`config.mk`:
```
export PLATFORM = ihp-sg13g2
export DESIGN_NAME = cache_stall_ctrl
export DESIGN_NICKNAME = d
export VERILOG_FILES = /design/src/rtl/cache_ctrl_pkg.sv /design/src/rtl/cache_miss_fsm.sv /design/src/rtl/cache_stall_ctrl.sv
export SDC_FILE = /design/constraint.sdc
export NUM_CORES = 1
export LEC_CHECK = 0
export BUFFER_PORTS_ARGS = -buffer_cell sg13g2_buf_2
export CAP_MARGIN = 20
export CELL_PAD_IN_SITES_DETAIL_PLACEMENT = 1
export CELL_PAD_IN_SITES_GLOBAL_PLACEMENT = 1
export CORE_MARGIN = 35
export CORE_UTILIZATION = 20
export DETAILED_ROUTE_END_ITERATION = 10
export PLACE_DENSITY = 0.84
export SKIP_LAST_GASP = 1
export SYNTH_ARGS = -nofsm -noshare
export SYNTH_HDL_FRONTEND = slang
export SYNTH_SLANG_ARGS = --single-unit
```
`constraint.sdc`:
```
create_clock -name clk -period 0.8 [get_ports clk]
set_input_delay 0.04 -clock clk [delete_from_list [all_inputs] [get_ports clk]]
set_output_delay 0.04 -clock clk [all_outputs]
set_load 0.005 [all_outputs]
```
`src/rtl/cache_ctrl_pkg.sv`:
```
// -----------------------------------------------------------------------------
// cache_ctrl_pkg
// Shared types and helpers for the cache-miss stall controller.
//   i_state_e  : I-side miss FSM states (idle / waiting on refill / dropping
//                a wrong-path refill after a redirect).
//   range_mask : builds a vector with bits lo..hi set, clipped to 'width'.
//                Out-of-range bits (e.g. a bubble slot past the last stage)
//                simply vanish, which keeps the top-level constants uniform.
// -----------------------------------------------------------------------------
package cache_ctrl_pkg;

    localparam int MASK_W = 64;

    typedef enum logic [1:0] {
        I_IDLE = 2'd0,
        I_WAIT = 2'd1,
        I_DROP = 2'd2
    } i_state_e;

    function automatic logic [MASK_W-1:0] range_mask(input int lo, input int hi, input int width);
        logic [MASK_W-1:0] m;
        m = '0;
        for (int i = 0; i < MASK_W; i++) begin
            if (i < width && i >= lo && i <= hi) m[i] = 1'b1;
        end
        return m;
    endfunction

endpackage

```
`src/rtl/cache_miss_fsm.sv`:
```
// -----------------------------------------------------------------------------
// cache_miss_fsm
// I-cache miss tracker. Remembers that an outstanding fetch has become
// wrong-path because of a redirect, so its late response can be discarded.
// Ports:
//   clk, rst   : clock, synchronous active-high reset
//   i_valid    : I-cache request outstanding
//   i_ready    : I-cache response returned
//   redirect   : redirect being applied this cycle
//   state      : current FSM state (registered)
//   drop_exit  : combinational, high on the cycle a wrong-path refill returns
// -----------------------------------------------------------------------------
module cache_miss_fsm
    import cache_ctrl_pkg::*;
(
    input  logic     clk,
    input  logic     rst,
    input  logic     i_valid,
    input  logic     i_ready,
    input  logic     redirect,
    output i_state_e state,
    output logic     drop_exit
);

    i_state_e state_nxt;
    logic     i_miss;

    assign i_miss = i_valid & ~i_ready;

    // NOTE: sequential state uses non-blocking assignments so every flop
    // samples the pre-edge values regardless of process ordering.
    always_ff @(posedge clk) begin
        if (rst) state <= I_IDLE;
        else     state <= state_nxt;
    end

    // NOTE: every output of this block gets a default first, so no path
    // leaves a signal unassigned and no latch is inferred.
    always_comb begin
        state_nxt = state;
        drop_exit = 1'b0;
        case (state)
            I_IDLE: if (i_miss) state_nxt = I_WAIT;
            I_WAIT: begin
                if (i_ready)                 state_nxt = I_IDLE;
                else if (redirect && i_miss) state_nxt = I_DROP;
            end
            I_DROP: begin
                // A further redirect while dropping changes nothing.
                if (i_ready) begin
                    state_nxt = I_IDLE;
                    drop_exit = 1'b1;
                end
            end
            default: state_nxt = I_IDLE;
        endcase
    end

endmodule

```
`src/rtl/cache_stall_ctrl.sv`:
```
// -----------------------------------------------------------------------------
// cache_stall_ctrl
// Pipeline hazard controller for I- and D-cache miss stalls. Produces
// registered per-stage stall and flush (bubble) vectors; index 0 is the PC,
// index k is the k-th pipeline register.
// Optional build macro: CACHE_PERF_CNT_EN adds saturating miss-cycle counters;
// without it the counter ports are constant 0.
// Ports:
//   clk, rst         : clock, synchronous active-high reset
//   i_valid/i_ready  : I-cache request outstanding / response returned
//   d_valid/d_ready  : D-cache request outstanding / response returned
//   redirect         : one-cycle branch/exception redirect pulse from EX
//   stall_vec        : registered stall per pipeline register
//   flush_vec        : registered flush per pipeline register
//   i_busy           : I-FSM not idle
//   d_busy           : D-side miss in progress (registered)
//   i_miss_cycles    : I-miss cycle count (perf build only)
//   d_miss_cycles    : D-miss cycle count (perf build only)
// -----------------------------------------------------------------------------
module cache_stall_ctrl
    import cache_ctrl_pkg::*;
#(
    parameter int NUM_STAGES = 6,
    parameter int IF_IDX     = 1,
    parameter int MEM_IDX    = 4,
    parameter int RED_IDX    = 3,
    parameter int CNT_W      = 32
) (
    input  logic                  clk,
    input  logic                  rst,
    input  logic                  i_valid,
    input  logic                  i_ready,
    input  logic                  d_valid,
    input  logic                  d_ready,
    input  logic                  redirect,
    output logic [NUM_STAGES-1:0] stall_vec,
    output logic [NUM_STAGES-1:0] flush_vec,
    output logic                  i_busy,
    output logic                  d_busy,
    output logic [CNT_W-1:0]      i_miss_cycles,
    output logic [CNT_W-1:0]      d_miss_cycles
);

    localparam logic [MASK_W-1:0] I_STALL_W = range_mask(0, IF_IDX, NUM_STAGES);
    localparam logic [MASK_W-1:0] I_FLUSH_W = range_mask(IF_IDX + 1, IF_IDX + 1, NUM_STAGES);
    localparam logic [MASK_W-1:0] D_STALL_W = range_mask(0, MEM_IDX, NUM_STAGES);
    // Drops out automatically when MEM_IDX is the last stage.
    localparam logic [MASK_W-1:0] D_FLUSH_W = range_mask(MEM_IDX + 1, MEM_IDX + 1, NUM_STAGES);
    localparam logic [MASK_W-1:0] RED_W     = range_mask(1, RED_IDX, NUM_STAGES);

    localparam logic [NUM_STAGES-1:0] I_STALL = I_STALL_W[NUM_STAGES-1:0];
    localparam logic [NUM_STAGES-1:0] I_FLUSH = I_FLUSH_W[NUM_STAGES-1:0];
    localparam logic [NUM_STAGES-1:0] D_STALL = D_STALL_W[NUM_STAGES-1:0];
    localparam logic [NUM_STAGES-1:0] D_FLUSH = D_FLUSH_W[NUM_STAGES-1:0];
    localparam logic [NUM_STAGES-1:0] RED_M   = RED_W[NUM_STAGES-1:0];

    logic                  i_miss, d_miss;
    logic                  red_pend, red_now;
    logic                  drop_exit;
    i_state_e              i_state;
    logic [NUM_STAGES-1:0] stall_nxt, flush_nxt;

    assign i_miss = i_valid & ~i_ready;
    assign d_miss = d_valid & ~d_ready;

    // A redirect cannot flush stages that a D-miss is holding, so it is
    // parked in red_pend and released on the first cycle without a D-miss.
    assign red_now = (redirect | red_pend) & ~d_miss;

    cache_miss_fsm u_fsm (
        .clk       (clk),
        .rst       (rst),
        .i_valid   (i_valid),
        .i_ready   (i_ready),
        .redirect  (red_now),
        .state     (i_state),
        .drop_exit (drop_exit)
    );

    assign i_busy = (i_state != I_IDLE);

    always_comb begin
        stall_nxt = '0;
        flush_nxt = '0;
        if (i_miss) begin
            stall_nxt = stall_nxt | I_STALL;
            flush_nxt = flush_nxt | I_FLUSH;
        end
        // Wrong-path refill has landed: bubble it out of IF.
        if (drop_exit) flush_nxt = flush_nxt | I_FLUSH;
        if (d_miss) begin
            stall_nxt = stall_nxt | D_STALL;
            flush_nxt = flush_nxt | D_FLUSH;
        end
        // PC stall (bit 0) is kept; the PC module loads the target itself.
        if (red_now) begin
            stall_nxt = stall_nxt & ~RED_M;
            flush_nxt = flush_nxt | RED_M;
        end
        // A stalled stage holds its contents, so it can never also be
        // bubbled; this is what lets a D-miss override the I-side bubble.
        flush_nxt = flush_nxt & ~stall_nxt;
    end

    always_ff @(posedge clk) begin
        if (rst) begin
            stall_vec <= '0;
            flush_vec <= '0;
            d_busy    <= 1'b0;
            red_pend  <= 1'b0;
        end else begin
            stall_vec <= stall_nxt;
            flush_vec <= flush_nxt;
            d_busy    <= d_miss;
            red_pend  <= (redirect | red_pend) & d_miss;
        end
    end

`ifdef CACHE_PERF_CNT_EN
    logic [CNT_W-1:0] i_cnt, d_cnt;

    always_ff @(posedge clk) begin
        if (rst) begin
            i_cnt <= '0;
            d_cnt <= '0;
        end else begin
            if (i_miss && i_cnt != '1) i_cnt <= i_cnt + 1'b1;
            if (d_miss && d_cnt != '1) d_cnt <= d_cnt + 1'b1;
        end
    end

    assign i_miss_cycles = i_cnt;
    assign d_miss_cycles = d_cnt;
`else
    assign i_miss_cycles = '0;
    assign d_miss_cycles = '0;
`endif

endmodule

```
; Yosys cells after proc, flatten, opt, wreduce, memory -nomap -nowiden
; Index checks and enable logic that the tools add are counted.
[op_classes]
reduce_logical = 4
eq_ne = 5
bitwise = 10
mux = 14
[ops]
columns = cell, count
row1 = 2-to-1 mux 2 bit, 5
row2 = 2-to-1 mux 4 bit, 2
row3 = AND 6 bit, 1
row4 = 2-to-1 mux 3 bit, 2
row5 = 2-to-1 mux 6 bit, 1
row6 = NOT 5 -> 6 bit, 1
row7 = case mux 2 bit (3 select lines), 1
row8 = 2-to-1 mux 5 bit, 1
row9 = AND 1 bit, 4
row10 = inequality test 3 x 2 -> 1 bit (second input constant), 1
row11 = NOT 1 bit, 3
row12 = AND reduction 3 bit, 1
row13 = equality test 2 x 1 -> 1 bit (second input constant), 1
row14 = equality test 2 bit (second input constant), 1
row15 = zero test 2 bit, 1
row16 = 2-to-1 mux 1 bit, 2
row17 = inequality test 2 x 1 -> 1 bit (second input constant), 1
row18 = inequality test 2 bit (second input constant), 1
row19 = nonzero test 2 bit, 1
row20 = logical AND 1 bit, 1
row21 = bitwise OR 1 bit, 1
[word_totals]
elab_cells = 38
register_bits = 15
inputBits = 7
out_inout_bits = 78

; Logic depth before layout (Yosys ltp)
[depth]
depth_word = 8
mapped_depth = 3
ltp_nobuf = 3

; Cells and area by module
; From an unflattened synthesis, not the netlist that was laid out.
[hier_totals]
hier_cells = 107
hier_area_um2 = 1190.2
[by_module_without_submodules]
columns = module, cells_each, seq_area_each_um2, area_each_um2, instances
row1 = cache_stall_ctrl, 95, 293.9, 968.9, 1
row2 = cache_miss_fsm, 12, 98.0, 221.4, 1

; Least setup slack after synthesis
; Ideal clock, no wire load.
[synth_timing]
kind = reg2reg
from = register red_pend
to = register u_fsm.state[0]
setup_time_ns = 0.134
path_buffers = 0
stages_incl_launch_ff = 4
synth_period_minus_slack_ns = 0.617
slack_ns = 0.183
t_arrival_ns = 0.483
cell_sequence = dfrbpq_1 or2_2 and4_1 nor4_2
[synth_between]
elab_chain_len = 5
[synth_lines]
columns = element, line
row1 = from (decl), cache_stall_ctrl.sv:58  ; logic red_pend, red_now;
row2 = from (signal assigned), cache_stall_ctrl.sv:115  ; red_pend <= (redirect | red_pend) & d_miss;
row3 = bitwise OR 1 bit, cache_stall_ctrl.sv:68  ; assign red_now = (redirect | red_pend) & ~d_miss;
row4 = AND 1 bit, cache_stall_ctrl.sv:68
row5 = logical AND 1 bit, cache_miss_fsm.sv:46  ; else if (redirect && i_miss) state_nxt = I_DROP;
row6 = inequality test 3 x 2 -> 1 bit (no source line), -
row7 = AND reduction 3 bit (no source line), -
row8 = to (signal assigned), cache_miss_fsm.sv:34  ; else state <= state_nxt;
row9 = to (decl), cache_miss_fsm.sv:21  ; output i_state_e state,
; No other way between the ends.
; A chain may end at the register's enable or synchronous reset.

; Worst setup path in the final report
; Ends and elaborated chain as after synthesis.

==> out/qor.yml <==
outcome:
  outcome: "finished, final reports clean"
place:
  hpwl_um: 4170
  gp_congestion: 0.570
  placed_cell_area_um2: 1320
  dp_cells: 123
  numPortBuffers: 17
  place_ws_ps: 145
floorplan:
  die_w_um: 146
  dieArea_um2: 21400
  core_area_um2: 5450
  rows: 19
  nWellTaps: 0
  die_h_um: 146
  io_pins: 85
  start_util: 0.213
worst_setup_path:
  crit_family: "simple AND/OR/NAND/NOR gates"
  cp.arrival_ps: 700
  cp_max_fo: 3
  cp_cell_sequence: "or2_2, and4_1, nor4_2"
  critPathMaxStageDelay_ps: 180
  setup.worst_path.end_class: "flop"
  crit_buf_inv: 0
  crit_path_top_delay_cell: "dfrbpq_1"
  critPathKind: "reg -> reg"
  worst_setup_path_start_kind: "flop"
  cp.required_ps: 830
power_and_ir_drop:
  powerDensity_nw_per_um2: 675
  leakagePower_nw: 243
  peakVddDrop_uv: 7610
sta:
  finalSetupViolations: 0
  fanout_violations: 0
  rsz0062_at_grt: "no"
  slew_headroom: 0.958
  max_freq_ghz: 1.50
  finalHoldViolCount: 0
  report.final.slew_viol_count: 0
  setup_slack_ps: 135
  tightest_slew_ps: 106
  min_period_over_period: 0.831
  clock_skew_ps: 6.33
  fin_tns_setup_ps: 0
  period_minus_slack_ps: 665
synth:
  netlist_area_um2: 1160
  synth-seq-area-share: 0.338
  synthTopCellsByArea: "buf_1 (45%), dfrbpq_1 (34%), nor2_1 (2.5%)"
  synth.distinct_cells: 19
  ys_ff_latch: 8
  ys_warn_count: 1
  synth_cells: 105
  postSynthAreaPerCell_um2: 11.0
  synth_area_leader_cell: "buf_1"
  yosys.area.top_type_share: 0.451
drt:
  postRouteAntennaNets: 0
  drtIter0Drc: 2
  via_per_inst: 3.10
  wl_metal3_um: 1910
  post_drt_wl_per_cell_um: 34.4
  drc: 0
  drt-pass1-iter-count: 2
  routed-wl-metal4_um: 0
  vias: 390
  wl_metal2_um: 2420
  wirelength_um: 4340
clocking:
  cts_num_sinks: 8
  cts_root_buf: "buf_4"
  clockBufferDepth: 2
  cts_tree: "built"
  cts_buffers: 3
  h-tree-depth: 1
  post-cts-setup-buffers: 0
  ctsResizeCount: 0
  clock_latency_ps: 160
  cts.clk_slew.worst_paths_ps: 40
  ctsHoldBuffers: 0
finish:
  stdcell_count: 126
  fin_nets: 135
  drive_above_1_share: 0.183
  fill_cells: 447
  area_growth_syn_to_layout_pct: 17.7
  antennaDiodeCount: 0
  fin_area_um2: 1360
  fin_util: 0.251
global_routing:
  grtUsageTotal: 0.0260
  gr-total-overflow: 0
  grt_pass1_vias: 420
  antenna_found_initial: 0
  grt_pass1_wl_um: 5270
  grt_max_degree: 8
hold_path:
  holdCritPathClass: "in -> reg"
job:
  cap_violations: 0
[state kept, by name, indices dropped and copies added, names as in the netlist]
| name | count |
|---|---|
| flush_vec | 2 |
| red_pend | 1 |
| stall_vec | 3 |
| u_fsm.state | 2 |
[layout by cell type, fill, tap and decap left out]
cell type	count
a21oi_1	2
tiehi	8
tielo	67
buf_2	17
nor2b_1	2
nand2_1	1
nand4_1	1
nand3b_1	1
dfrbpq_1	8
nand3_1	1
and2_1	2
buf_4	3
or2_1	2
or2_2	1
nand2b_1	2
nand2b_2	1
nor4_2	1
nor3_1	1
nor2_1	4
and4_1	1
[final timing paths]
kind                  startpoint  slack (ps)              to  depth (start not counted)
setup / recovery        red_pend         130  u_fsm.state[0]                          3
hold / removal               rst          30    stall_vec[3]                          2
setup reg to reg        red_pend         130  u_fsm.state[0]                          3
hold reg to reg   u_fsm.state[1]         330  u_fsm.state[0]                          1
[power breakdown]
part / internal (mW) / switching (mW)
clock: 0.137 / 0.0861
sequential: 0.561 / 0.00580
combinational: 0.0365 / 0.0944
[cell usage after synthesis]
cell type,instances
nor2_1,4
and2_1,2
or2_1,2
dfrbpq_1,8
nand3_1,1
nor2b_1,2
or2_2,1
nand2_1,1
nand3b_1,1
tielo,1
and4_1,1
nand2b_1,2
tiehi,1
a21oi_1,2
nor4_2,1
buf_1,72
nor3_1,1
nand4_1,1
nand2b_2,1
[cells by family (layout without fill, tap and decap cells)]
logic type	Yosys count	in the layout	synth area share
AOI/OAI and AO/OA	2	2	0.0156
and+or+nand+nor	21	21	0.183
other	2	75	0.0125
DFF	8	8	0.338
buffers and inverters	72	20	0.451
[layout make-up]
cell class              instances  area (um^2)  share of cell area
clock buffers                   3         43.5              0.0319
multi-input cells              23          230               0.169
flip-flops and latches          8          392               0.287
tie cells                      75          544               0.399
repair buffers                 17          154               0.113
[metal layers]
metal	global-route usage	part of all wire
Metal3	0.0425	0.44
Metal4	0	0
Metal2	0.0637	0.56
Metal5	0	0
[stage by stage]
stage | hold slack [ps] | power, mW
2_1_floorplan | 95.9 | 0.698
3_3_place_gp | 209 | 0.674
3_5_place_dp | 210 | 0.675
4_1_cts | 35.0 | 0.899
5_1_grt | 43.4 | 0.972
6_report | 33.6 | 0.921
No activity file was read; power rests on OpenSTA's default activity.
